[config.mk]
export PLATFORM = asap7
export DESIGN_NAME = quad_decoder_flat
export DESIGN_NICKNAME = d
export VERILOG_FILES = /design/src/rtl/quad_decoder_if.sv /design/src/rtl/quad_decoder.sv /design/src/flat_wrapper.sv
export SDC_FILE = /design/constraint.sdc
export NUM_CORES = 1
export LEC_CHECK = 0
export BUFFER_PORTS_ARGS = -buffer_cell BUFx2_ASAP7_75t_R
export CAP_MARGIN = 15
export CORE_ASPECT_RATIO = 1.5
export CORE_MARGIN = 2
export CORE_UTILIZATION = 54
export CORNER = TC
export CTS_CLUSTER_DIAMETER = 15
export CTS_CLUSTER_SIZE = 28
export DETAILED_ROUTE_END_ITERATION = 8
export GPL_TIMING_DRIVEN = 0
export PLACE_DENSITY = 0.78
export SYNTH_ARGS = -nofsm -noshare
export SYNTH_HDL_FRONTEND = slang
export SYNTH_SLANG_ARGS = --single-unit
[constraint.sdc]
# times in ps, capacitances in fF
create_clock -name clk -period 325 [get_ports clk]
set_clock_uncertainty 15 [all_clocks]
set_input_delay 32.5 -clock clk [delete_from_list [all_inputs] [get_ports clk]]
set_output_delay 32.5 -clock clk [all_outputs]
set_load 1 [all_outputs]
[src/rtl/quad_decoder_if.sv]
// rtl/quad_decoder_if.sv - encoder pin and position bus bundle for quad_decoder
interface quad_decoder_if #(
  parameter int N = 16
);
  logic         a;
  logic         b;
  logic         idx;
  logic         en;
  logic         clr;
  logic         idx_en;
  logic         err_clr;
  logic [N-1:0] pos;
  logic         dir;
  logic         step;
  logic         err;

  // Driver side: pins and controls out, position status in
  modport master (
    output a, b, idx, en, clr, idx_en, err_clr,
    input  pos, dir, step, err
  );

  // Decoder side
  modport slave (
    input  a, b, idx, en, clr, idx_en, err_clr,
    output pos, dir, step, err
  );
endinterface

[src/rtl/quad_decoder.sv]
// rtl/quad_decoder.sv - x4 quadrature decoder with sync, glitch filter and index zeroing
module quad_decoder #(
  parameter int N    = 16,
  parameter int FILT = 3
) (
  input logic            clk,
  input logic            rst_n,
  quad_decoder_if.slave  bus
);

  // Channel bit order inside the packed vectors: [2]=idx, [1]=a, [0]=b
  localparam logic [3:0] FILT_M1 = 4'(FILT - 1);

  logic [2:0]   sync1_q, sync2_q;
  logic [2:0]   filt_q, filt_d;
  logic [3:0]   cnt_q [3];
  logic [3:0]   cnt_d [3];
  logic [1:0]   prev_q;
  logic         idx_prev_q;
  logic [N-1:0] pos_q, pos_d;
  logic         dir_q, dir_d;
  logic         step_q, step_d;
  logic         err_q, err_d;

  logic [1:0] ab;
  logic [1:0] delta;
  logic       legal;
  logic       illegal;
  logic       up;
  logic       idx_rise;

  // Per-channel filter: count consecutive mismatching cycles, accept new level on the FILT-th
  always_comb begin
    filt_d = filt_q;
    for (int i = 0; i < 3; i++) begin
      cnt_d[i] = 4'd0;
      if (sync2_q[i] != filt_q[i]) begin
        if (cnt_q[i] == FILT_M1) begin
          filt_d[i] = sync2_q[i];
        end else begin
          cnt_d[i] = cnt_q[i] + 4'd1;
        end
      end
    end
  end

  // Gray-code step decode against the previous filtered {a,b}
  always_comb begin
    ab       = filt_q[1:0];
    delta    = ab ^ prev_q;
    legal    = ^delta;
    illegal  = &delta;
    // Forward order 00->01->11->10 always satisfies prev[1] != cur[0]
    up       = prev_q[1] ^ ab[0];
    idx_rise = filt_q[2] & ~idx_prev_q & bus.idx_en & (ab == 2'b00);
  end

  // Next-state for position, direction, strobe and sticky error; clr beats index beats step
  always_comb begin
    pos_d  = pos_q;
    dir_d  = dir_q;
    step_d = 1'b0;
    err_d  = err_q;
    if (legal && bus.en) begin
      step_d = 1'b1;
      dir_d  = up;
      pos_d  = up ? pos_q + N'(1) : pos_q - N'(1);
    end
    if (idx_rise) pos_d = '0;
    if (bus.clr)  pos_d = '0;
    if (bus.err_clr) err_d = 1'b0;
    if (illegal)     err_d = 1'b1;
  end

  // State registers; prev_q tracks every cycle so a disabled counter resumes without a burst
  always_ff @(posedge clk or negedge rst_n) begin
    if (!rst_n) begin
      sync1_q    <= '0;
      sync2_q    <= '0;
      filt_q     <= '0;
      for (int i = 0; i < 3; i++) cnt_q[i] <= '0;
      prev_q     <= '0;
      idx_prev_q <= 1'b0;
      pos_q      <= '0;
      dir_q      <= 1'b0;
      step_q     <= 1'b0;
      err_q      <= 1'b0;
    end else begin
      sync1_q    <= {bus.idx, bus.a, bus.b};
      sync2_q    <= sync1_q;
      filt_q     <= filt_d;
      for (int i = 0; i < 3; i++) cnt_q[i] <= cnt_d[i];
      prev_q     <= filt_q[1:0];
      idx_prev_q <= filt_q[2];
      pos_q      <= pos_d;
      dir_q      <= dir_d;
      step_q     <= step_d;
      err_q      <= err_d;
    end
  end

  assign bus.pos  = pos_q;
  assign bus.dir  = dir_q;
  assign bus.step = step_q;
  assign bus.err  = err_q;

endmodule

[src/flat_wrapper.sv]
// flat-port wrapper written by rule: the top's interface ports become plain ports
module quad_decoder_flat 
#(
  parameter int N    = 16,
  parameter int FILT = 3
)
  (clk, rst_n, bus_a, bus_b, bus_idx, bus_en, bus_clr, bus_idx_en, bus_err_clr, bus_pos, bus_dir, bus_step, bus_err);
  quad_decoder_if #(.N(N)) bus_i ();
  input logic clk;
  input logic rst_n;
  input wire logic [$bits(bus_i.a)-1:0] bus_a;
  input wire logic [$bits(bus_i.b)-1:0] bus_b;
  input wire logic [$bits(bus_i.idx)-1:0] bus_idx;
  input wire logic [$bits(bus_i.en)-1:0] bus_en;
  input wire logic [$bits(bus_i.clr)-1:0] bus_clr;
  input wire logic [$bits(bus_i.idx_en)-1:0] bus_idx_en;
  input wire logic [$bits(bus_i.err_clr)-1:0] bus_err_clr;
  output wire logic [$bits(bus_i.pos)-1:0] bus_pos;
  output wire logic [$bits(bus_i.dir)-1:0] bus_dir;
  output wire logic [$bits(bus_i.step)-1:0] bus_step;
  output wire logic [$bits(bus_i.err)-1:0] bus_err;
  assign bus_i.a = bus_a;
  assign bus_i.b = bus_b;
  assign bus_i.idx = bus_idx;
  assign bus_i.en = bus_en;
  assign bus_i.clr = bus_clr;
  assign bus_i.idx_en = bus_idx_en;
  assign bus_i.err_clr = bus_err_clr;
  assign bus_pos = bus_i.pos;
  assign bus_dir = bus_i.dir;
  assign bus_step = bus_i.step;
  assign bus_err = bus_i.err;
  quad_decoder #(.N(N), .FILT(FILT)) u_core (.clk(clk), .rst_n(rst_n), .bus(bus_i));
endmodule
# Word level (Yosys, flattened, before mapping)

Index checks and enable logic that the tools add are counted.

Add/sub/neg operators: 5
Eq/ne operators: 6
Muxes and demuxes: 13
Bitwise operators: 6
Reductions and logical operators: 9

Operators by type and width:

| operator              | count |
|---|---|
| $mux 16               | 4 |
| $mux 4                | 6 |
| $add 16x1->16 const B | 1 |
| $sub 16x1->16 const B | 1 |
| $add 4x1->4 const B   | 3 |
| $eq 4x2->1 const B    | 3 |
| $reduce_and 2->1      | 4 |
| $and 1x1->1           | 3 |
| $mux 1                | 3 |
| $ne 1x1->1            | 3 |
| $reduce_bool 3->1     | 1 |
| $logic_not 2->1       | 1 |
| $reduce_bool 2->1     | 1 |
| $reduce_xor 2->1      | 1 |
| $xor 2x2->2           | 1 |
| $logic_and 1x1->1     | 1 |
| $not 1->1             | 1 |
| $xor 1x1->1           | 1 |

Flip-flop bits (word level): 43
Bits of input ports: 9
Logic and storage cells: 53

# Longest topological paths before layout

Gate-level depths: netlist of run 1.

Depth after elaboration: 6
Depth in mapped cells: 8

# Least setup slack after synthesis of run 1

No wires, ideal clock.

Kind: reg2reg
From: register u_core.filt_q[0]
To: register u_core.pos_q[15], in the netlist u_core.bus.pos[15]
Library setup time: 18.8 ps
Arrival time: 302.6 ps
Data required time: 291.2 ps
Path slack: -11.4 ps
Cell stages (with the launch flop): 9
Path buffers: 1
Cells stage by stage: DFFASRHQNx1 -> XNOR2x1 -> BUFx6f -> OR4x1 -> AO22x2 -> OA211x2 -> AO21x1 -> AOI21x1 -> OA21x2

Word-level cells in the longest chain between the ends: 5
Elaborated cells on any way between the ends: 11
Those cells by class: mux (4); bitwise (3); reduce/logical (4)

RTL lines:

| element                  | RTL line           | source |
|---|---|---|
| start: declaration       | quad_decoder.sv:15 | `logic [2:0] filt_q, filt_d;` |
| start signal: assignment | quad_decoder.sv:91 | `filt_q <= filt_d;` |
| $xor 1x1->1              | quad_decoder.sv:54 | `up = prev_q[1] ^ ab[0];` |
| $mux 16                  | quad_decoder.sv:67 | `pos_d = up ? pos_q + N'(1) : pos_q - N'(1);` |
| $mux 16                  | quad_decoder.sv:64 | `if (legal && bus.en) begin` |
| $mux 16                  | quad_decoder.sv:69 | `if (idx_rise) pos_d = '0;` |
| $mux 16                  | quad_decoder.sv:70 | `if (bus.clr) pos_d = '0;` |
| end signal: assignment   | quad_decoder.sv:95 | `pos_q <= pos_d;` |
| end: declaration         | quad_decoder.sv:20 | `logic [N-1:0] pos_q, pos_d;` |

Several ways; a longest one is shown, not always the timed one. The select of a mux whose other input is x is not followed.
A chain may end at the register's enable or synchronous reset.

# Worst setup path after layout of run 1

From: register u_core.prev_q[1]
To: register u_core.pos_q[9], in the netlist u_core.bus.pos[9]

Word-level cells in the longest chain between the ends: 5
Elaborated cells on any way between the ends: 9
Those cells by class: mux (4); bitwise (2); reduce/logical (3)

RTL lines:

| element                  | RTL line           | source |
|---|---|---|
| start: declaration       | quad_decoder.sv:18 | `logic [1:0] prev_q;` |
| start signal: assignment | quad_decoder.sv:93 | `prev_q <= filt_q[1:0];` |
| $xor 1x1->1              | quad_decoder.sv:54 |  |
| $mux 16                  | quad_decoder.sv:67 |  |
| $mux 16                  | quad_decoder.sv:64 |  |
| $mux 16                  | quad_decoder.sv:69 |  |
| $mux 16                  | quad_decoder.sv:70 |  |

Several ways; a longest one is shown, not always the timed one. The select of a mux whose other input is x is not followed.

==> results of run 1 <==
## metrics by stage
| step | setup TNS (ps) | hold slack (ps) | instances | setup slack, ps |
|---|---|---|---|---|
| after floorplan | -28.8 | -3.66 | 311 | -11.4 |
| after global placement | -256 | 23.0 | 412 | -25.7 |
| after detailed placement | -269 | 23.0 | 412 | -27.1 |
| after CTS | -72.8 | 0.127 | 446 | -17.4 |
| after global routing | -146 | 0.138 | 450 | -27.2 |
| final | -74.8 | 0.240 | 450 | -18.6 |
## placed cells by master, fill, tap and decap left out, types with 4 or more instances in the layout
cell         netlist  final
AND2x2            21     21
AND3x1            13     13
AND4x1            11     10
AO21x1            17     17
AOI21x1            4      4
BUFx2              7     54
BUFx3              4     17
BUFx6f             1      5
DFFASRHQNx1       43     43
INVx1             32     32
NAND2x1           17     16
OA211x2            6      6
OA21x2            15     15
OAI21x1            4      4
OR3x1             15     15
OR4x1              7      7
TIEHIx1            1     43
XNOR2x2           16     16
XOR2x2             8      8
## path summary, 6_finish.rpt
path	from	endpoint	slack, ps	cells after the start
max	u_core.prev_q[1]	u_core.bus.pos[9]	-19	9
min	rst_n	u_core.bus.step	0.2	2
min in group clk	bus_clr	u_core.bus.pos[8]	3	3
min reg2reg	u_core.sync1_q[2]	u_core.sync2_q[2]	31	1
max in group asynchronous	rst_n	u_core.bus.pos[12]	241	2
max reg2reg	u_core.prev_q[1]	u_core.bus.pos[9]	-19	9
## routing by layer
metal,share of wire,global-route usage
M5,0.031,0.0218
M3,0.56,0.134
M4,0.078,0.0166
M6,0,0
M7,0.0027,0.00183
M2,0.32,0.105
## flip-flops by register name, indices dropped and copies added, names as in the netlist
signal and cells:
u_core.sync2_q 3, u_core.idx_prev_q 1, u_core.bus.err 1, u_core.bus.dir 1
u_core.bus.pos 16, u_core.filt_q 3, u_core.prev_q 2, u_core.bus.step 1
u_core.cnt_q 12, u_core.sync1_q 3
## power by group through the flow
stage | Combinational [mW] | Sequential [mW] | Clock (mW)
2_1_floorplan | 0.678 | 0.255 | 0
3_3_place_gp | 0.770 | 0.262 | 0
3_5_place_dp | 0.775 | 0.263 | 0
4_1_cts | 0.849 | 0.256 | 0.0842
5_1_grt | 0.911 | 0.260 | 0.0893
6_report | 0.875 | 0.255 | 0.0818
## layout make-up
type	instances	area, um2
Inverter	33	1.47
Multi-Input combinational cell	180	19.8
Clock buffer	8	0.714
Timing Repair Buffer	57	4.45
Sequential cell	43	16.3
Fill cell	380	20.0
Tie cell	43	1.88
Buffer	12	1.20
Tap cell	74	2.16
## critical path, stage by stage (launching register included)
cell	delay, ps
DFFASRHQNx1	79
XNOR2x1	33
BUFx6f	24
BUFx6f	19
OR4x1	37
AOI21x1	22
AND4x1	34
OA21x2	22
XNOR2x2	22
AND2x2	19
## timing repair
item,4_1_cts,5_1_grt
endpoints found under the setup margin,15,13
resized for setup,7,4
gates cloned,0,0
hold buffers,14,0
pin swaps,18,10
setup buffers,12,4
hold endpoints to repair,31,0
## logic make-up after synthesis
| kind of cell | count (synthesis) | synth area share |
|---|---|---|
| and+or+nand+nor | 99 | 0.244 |
| AOI/OAI and AO/OA | 54 | 0.155 |
| buffers and inverters | 45 | 0.0639 |
| DFF | 43 | 0.423 |
| xor gates and xnor gates | 27 | 0.113 |
| other | 1 | 0.00113 |
==> impl_metrics.env, run 1 <==
export IMPL_syn_mean_instance_area_um2=0.143
export IMPL_drt_first_pass_iters=2
export IMPL_min_path_type="input port to asynchronous set/reset pin"
export IMPL_relSlewSlack=0.366
export IMPL_violations="negative setup slack"
export IMPL_synth_area_um2=38.6
export IMPL_combPwrFrac=0.722
export IMPL_synth_most_common_cell="DFFASRHQNx1"
export IMPL_seq_power_share=0.211
export IMPL_grt_pass1_vias=2662
export IMPL_status="finished, violations left"
export IMPL_syn2layout_area_growth_pct=24.5
export IMPL_rsz0062_at_grt="yes"
export IMPL_path_class="flop to flop"
export IMPL_grt_overflow_total=0
export IMPL_final_max_slew_viol_count=0
export IMPL_port_buffers=27
export IMPL_cts_max_level=2
export IMPL_place_area_um2=44.6
export IMPL_min_period_over_period=1.06
export IMPL_dr_wl_m4_um=58
export IMPL_grt_max_degree=44
export IMPL_dp_hpwl_um=543
export IMPL_clk_pin_slew_worst_paths_ps=38
export IMPL_coreArea_um2=68.0
export IMPL_ios=28
export IMPL_synthCells=269
export IMPL_start_util=0.567
export IMPL_tightestPinTransition_ps=203
export IMPL_synth_common_cells="DFFASRHQNx1, INVx1, AND2x2"
export IMPL_via_per_inst=6.26
export IMPL_nets=384
export IMPL_placementRows=37
export IMPL_cts_sink_count=43
export IMPL_startpoint_type="flop"
export IMPL_postRouteAntennaNets=0
export IMPL_synth_cell_types=32
export IMPL_finalWorstSetupSlack_ps=-18.6
export IMPL_dieArea_um2=156
export IMPL_wl_per_cell_um=1.64
export IMPL_synth_area_top_cells="DFFASRHQNx1, XNOR2x2, AND2x2"
export IMPL_drt_initial_drc_count=74
export IMPL_vias=2818
export IMPL_max_vdd_ir_drop_mv=7.13
export IMPL_ys_flop_type="DFFASRHQNx1"
export IMPL_drv_cap=0
export IMPL_route_detailed_drc=0
export IMPL_final_cell_area_um2=48.0
export IMPL_p_sw_frac=0.418
export IMPL_p_int_uw=705
export IMPL_wirelength_um=740
export IMPL_critPathMaxFanout=6
export IMPL_drive_gt1_frac=0.407
export IMPL_clk_latency_ps=55
export IMPL_wl_m2_um=239
export IMPL_maxClockFrequency_mhz=2910
export IMPL_setup_viol=8
export IMPL_leakagePower_nw=35.0
export IMPL_numCtsBuffers=5
export IMPL_grt_use_total=0.0579
export IMPL_utilization=0.706
export IMPL_hold_viol=0
export IMPL_clk_path_buf_depth=2
export IMPL_netlist_area_leader_share=0.423
export IMPL_yosys_area_top_type="DFFASRHQNx1"
export IMPL_worstSetupEndpointType="flop"
export IMPL_dr_wl_m3_um=415
export IMPL_grt_pass1_wl_um=1200
export IMPL_p_total_mw=1.21
export IMPL_p_sw_uw=507
export IMPL_async_reset_ff_frac=1.00
export IMPL_arrival_ps=368
export IMPL_power_frac_clock=0.067
export IMPL_cts_tree="built"
export IMPL_gp_congestion=0.600
export IMPL_ys_seq_area_frac=0.423
export IMPL_final_min_clock_period_ps=344
export IMPL_worst_ep_required_time_ps=349
export IMPL_yosys_warnings=1
export IMPL_die_w_um=10.9
export IMPL_clock_root_buffer="BUFx2"
export IMPL_power_density_mw_per_mm2=25300
export IMPL_synth_seq_cells=43
export IMPL_die_h_um=14.3
export IMPL_diodes=0
Power figures use the tool's default switching activity.
==> run 2: changes to the inputs <==
Settings changed: BUFFER_PORTS_ARGS -buffer_cell BUFx2_ASAP7_75t_R to not set, CORE_UTILIZATION 54 to 55, DONT_BUFFER_PORTS set to 1, PLACE_DENSITY 0.78 to 0.76.
==> impl_metrics.env, run 2 (synthesis gave the netlist of run 1 again) <==
export IMPL_clk_pin_slew_worst_paths_ps=42
export IMPL_cts_max_level=2
export IMPL_leakagePower_nw=34.0
export IMPL_whs_ps=5.52
export IMPL_wl_per_cell_um=1.74
export IMPL_grt_pass1_wl_um=1230
export IMPL_ios=28
export IMPL_drive_gt1_frac=0.389
export IMPL_reg2reg_setup_slack_ps=-18
export IMPL_top_usage_layer="M3"
export IMPL_hold_viol=0
export IMPL_clk_latency_ps=56
export IMPL_min_path_type="input port to asynchronous set/reset pin"
export IMPL_fill_cells=360
export IMPL_r2r_end="u_core.bus.pos[9]"
export IMPL_grt_max_degree=44
export IMPL_startpoint_type="flop"
export IMPL_grtUsagem4=0.0210
export IMPL_min_period_over_period=1.05
export IMPL_place_ws_ps=-27.0
export IMPL_drt_first_pass_iters=4
export IMPL_use_m3=0.137
export IMPL_reg2regPathDepth=9
export IMPL_route_detailed_drc=0
export IMPL_max_vdd_ir_drop_mv=6.96
export IMPL_nets=373
export IMPL_clock_root_buffer="BUFx2"
export IMPL_maxClockFrequency_mhz=2920
export IMPL_drv_cap=0
export IMPL_final_max_slew_viol_count=0
export IMPL_most_common_layout_cells="DFFASRHQNx1, TIEHIx1, BUFx2, INVx1, BUFx3"
export IMPL_relSlewSlack=0.384
export IMPL_grt_overflow_total=0
export IMPL_start_util=0.572
export IMPL_path_class="flop to flop"
export IMPL_largest_reg_flops=16
export IMPL_worstSetupEndpointType="flop"
export IMPL_dp_hpwl_um=536
export IMPL_grt_pass1_vias=2549
export IMPL_finalWorstSetupSlack_ps=-17.9
export IMPL_rsz0062_at_grt="yes"
export IMPL_status="finished, violations left"
export IMPL_syn2layout_area_growth_pct=22.8
export IMPL_tightestPinTransition_ps=197
export IMPL_dieArea_um2=154
export IMPL_wirelength_um=762
export IMPL_groute_layer_m2_usage=0.110
export IMPL_die_w_um=10.8
export IMPL_die_h_um=14.3
export IMPL_place_area_um2=42.6
export IMPL_drt_initial_drc_count=79
export IMPL_setup_viol=10
export IMPL_postRouteAntennaNets=0
export IMPL_cts_sink_count=43
export IMPL_final_cell_area_um2=47.3
export IMPL_numCtsBuffers=5
export IMPL_coreArea_um2=67.4
export IMPL_cts_tree="built"
export IMPL_via_per_inst=6.29
export IMPL_power_density_mw_per_mm2=26300
export IMPL_gp_congestion=0.584
export IMPL_vias=2763
export IMPL_violations="negative setup slack"
export IMPL_placementRows=37
export IMPL_arrival_ps=369
export IMPL_critPathMaxFanout=6
export IMPL_diodes=0
export IMPL_final_min_clock_period_ps=343
export IMPL_clk_path_buf_depth=2
export IMPL_r2r_start="u_core.filt_q[0]"
export IMPL_grt_use_total=0.0600
export IMPL_port_buffers=0
export IMPL_utilization=0.702
export IMPL_worst_ep_required_time_ps=351
-- run 2: final cells by class --
type                    count  area (um2)  area share
repair buffers             46        3.76      0.0795
plain buffers              12        1.18      0.0250
multi-input cells         180        19.8       0.419
clock inverters             1      0.0875     0.00185
flip-flops and latches     43        16.3       0.344
tie cells                  43        1.88      0.0397
inverters                  33        1.49      0.0314
well taps                  74        2.16      0.0456
clock buffers               7       0.642      0.0136
-- run 2: critical path, cell delays in order (launching register included) --
cell and delay [ps]:
DFFASRHQNx1 82, XNOR2x1 33, BUFx6f 24, BUFx6f 19, OR4x1 37, AOI21x1 19, AND4x1 33, OA21x2 24
XNOR2x2 23, AND2x2 19
-- run 2: worst max path at each step --
stage	slack, ps	to	startpoint	depth (start not counted)
after floorplan	-11	u_core.bus.pos[15]	u_core.filt_q[0]	8
after global placement	-26	u_core.bus.pos[15]	u_core.filt_q[0]	8
after detailed placement	-27	u_core.bus.pos[15]	u_core.filt_q[0]	8
after CTS	-18	u_core.bus.pos[9]	u_core.filt_q[0]	9
after global routing	-25	u_core.bus.pos[9]	u_core.filt_q[0]	9
final	-18	u_core.bus.pos[9]	u_core.filt_q[0]	9
-- run 2: what timing repair did --
action | in CTS | in global routing
hold endpoints to repair | 55 | 0
cloned | 0 | 1
pin swaps | 18 | 23
endpoints found under the setup margin | 15 | 14
setup buffers | 8 | 14
hold buffers | 23 | 0
gates resized for setup | 9 | 3
-- run 2: per-layer routing --
metal	wire (um)	part of all wire	vias to the layer above
M4	64	0.084	27
M7	0	0	-
M5	23	0.030	0
M3	432	0.57	150
M6	0	0	0
M2	242	0.32	1529
M1	-	-	1057
-- run 2: power by group --
part / leakage [nW] / internal [mW] / switching [mW] / total (mW)
Clock: 0.819 / 0.0331 / 0.0513 / 0.0844
Sequential: 6.89 / 0.201 / 0.0545 / 0.256
Combinational: 26.3 / 0.491 / 0.416 / 0.906
-- run 2: through the flow --
stage / power [mW] / instances / TNS [ps]
3_3_place_gp: 1.00 / 385 / -258
3_5_place_dp: 1.01 / 385 / -289
6_report: 1.25 / 439 / -82.7
2_1_floorplan: 0.933 / 311 / -28.8
4_1_cts: 1.17 / 424 / -87.3
5_1_grt: 1.29 / 439 / -176
==> run 3: changes to the inputs <==
Settings changed: CORE_UTILIZATION 55 to 45, PLACE_DENSITY 0.76 to not set, SLEW_MARGIN set to 30.
Clock period 325 ps to 380 ps, I/O delays scaled along.
==> impl_metrics.env, run 3 (synthesis gave the netlist of run 1 again) <==
export IMPL_gp_congestion=0.587
export IMPL_status="completed"
export IMPL_most_common_layout_cells="DFFASRHQNx1, TIEHIx1, INVx1, BUFx2, AND2x2"
export IMPL_clock_root_buffer="BUFx4"
export IMPL_dp_cells=393
export IMPL_worst_ep_required_time_ps=407
export IMPL_cts_sink_count=43
export IMPL_grt_max_degree=44
export IMPL_path_class="flop to flop"
export IMPL_cts_max_level=2
export IMPL_nets=346
export IMPL_clk_path_buf_depth=2
export IMPL_cts_tree="built"
export IMPL_clk_pin_slew_worst_paths_ps=26
export IMPL_start_util=0.467
export IMPL_place_ws_ps=19.6
export IMPL_diodes=0
export IMPL_die_w_um=11.6
export IMPL_power_density_mw_per_mm2=21200
export IMPL_clk_latency_ps=57
export IMPL_numCtsBuffers=5
export IMPL_die_h_um=15.3
export IMPL_setup_viol=0
export IMPL_min_path_type="input port to flop"
export IMPL_finalWorstSetupSlack_ps=14.1
export IMPL_tns_ps=0
export IMPL_fill_cells=438
export IMPL_postRouteAntennaNets=0
export IMPL_cts_resized=0
export IMPL_leakagePower_nw=30.4
export IMPL_whs_ps=2.07
export IMPL_vias=2619
export IMPL_wirelength_um=778
export IMPL_final_max_slew_viol_count=0
export IMPL_reg2reg_setup_slack_ps=14
export IMPL_drt_initial_drc_count=49
export IMPL_dieArea_um2=177
export IMPL_arrival_ps=393
export IMPL_grt_use_total=0.0542
export IMPL_relSlewSlack=0.354
export IMPL_coreArea_um2=82.5
export IMPL_worstSetupEndpointType="flop"
export IMPL_via_per_inst=6.24
export IMPL_critPathMaxFanout=10
export IMPL_grt_pass1_wl_um=1240
export IMPL_instances_no_fill=420
export IMPL_hold_viol=0
export IMPL_placementRows=41
export IMPL_syn2layout_area_growth_pct=17.1
export IMPL_route_detailed_drc=0
export IMPL_utilization=0.547
export IMPL_rsz0062_at_grt="no"
export IMPL_final_min_clock_period_ps=366
export IMPL_grt_overflow_total=0
export IMPL_drt_first_pass_iters=4
export IMPL_maxClockFrequency_mhz=2730
export IMPL_drive_gt1_frac=0.331
export IMPL_tightestPinTransition_ps=207
export IMPL_drv_cap=0
export IMPL_startpoint_type="flop"
export IMPL_port_buffers=0
export IMPL_wl_per_cell_um=1.85
export IMPL_max_vdd_ir_drop_mv=5.69
export IMPL_ios=28
export IMPL_min_period_over_period=0.963
export IMPL_grt_pass1_vias=2489
export IMPL_dp_hpwl_um=576
export IMPL_largest_reg_flops=16
==> run 3: critical path, cell delays in order, from the launching register on <==
cell and delay, ps:
DFFASRHQNx1 87, XNOR2x1 39, BUFx6f 29, XNOR2x2 42
NAND2x1 21, BUFx2 40, AO21x1 29, XNOR2x1 23
AND2x2 22
==> run 3: worst paths after layout <==
check,start,endpoint,cells after the start
setup / recovery,u_core.filt_q[0],u_core.bus.pos[11],8
hold / removal,bus_en,u_core.bus.dir,3
setup reg to reg,u_core.filt_q[0],u_core.bus.pos[11],8
hold reg to reg,u_core.sync1_q[1],u_core.sync2_q[1],1
max in group asynchronous,rst_n,u_core.bus.pos[14],2
min in group asynchronous,rst_n,u_core.bus.step,2
==> run 3: area by class of cell <==
| cell class | count | area (um2) | area share |
|---|---|---|---|
| plain buffers | 12 | 1.01 | 0.0223 |
| clock buffers | 7 | 0.889 | 0.0197 |
| clock inverters | 1 | 0.0729 | 0.00162 |
| inverters | 33 | 1.46 | 0.0323 |
| multi-input cells | 180 | 19.7 | 0.437 |
| flip-flops and latches | 43 | 16.3 | 0.361 |
| well taps | 82 | 2.39 | 0.0530 |
| tie cells | 43 | 1.88 | 0.0417 |
| repair buffers | 19 | 1.39 | 0.0307 |
==> run 3: report_power, final <==
group          switching, mW  internal, mW  total, mW
logic                  0.321         0.324      0.645
registers             0.0495         0.173      0.222
clock network         0.0446        0.0447     0.0893
==> run 3: timing repair <==
item	CTS	global route
setup buffers	0	0
hold endpoints to repair	55	6
hold buffers	18	1
==> run 3: through the flow <==
| stage | instance area [um2] | power [mW] |
|---|---|---|
| 6_report | 45.1 | 0.957 |
| 5_1_grt | 45.1 | 0.999 |
| 4_1_cts | 45.1 | 0.961 |
| 3_5_place_dp | 42.8 | 0.862 |
| 3_3_place_gp | 42.8 | 0.861 |
| 2_1_floorplan | 40.4 | 0.792 |
==> run 3: layer usage <==
layer	wire, um	vias up	global-route usage
M2	256	1507	0.0967
M1	-	1002	-
M5	23	0	0.0148
M7	0	-	0
M6	0	0	0
M3	445	90	0.130
M4	52	20	0.0183
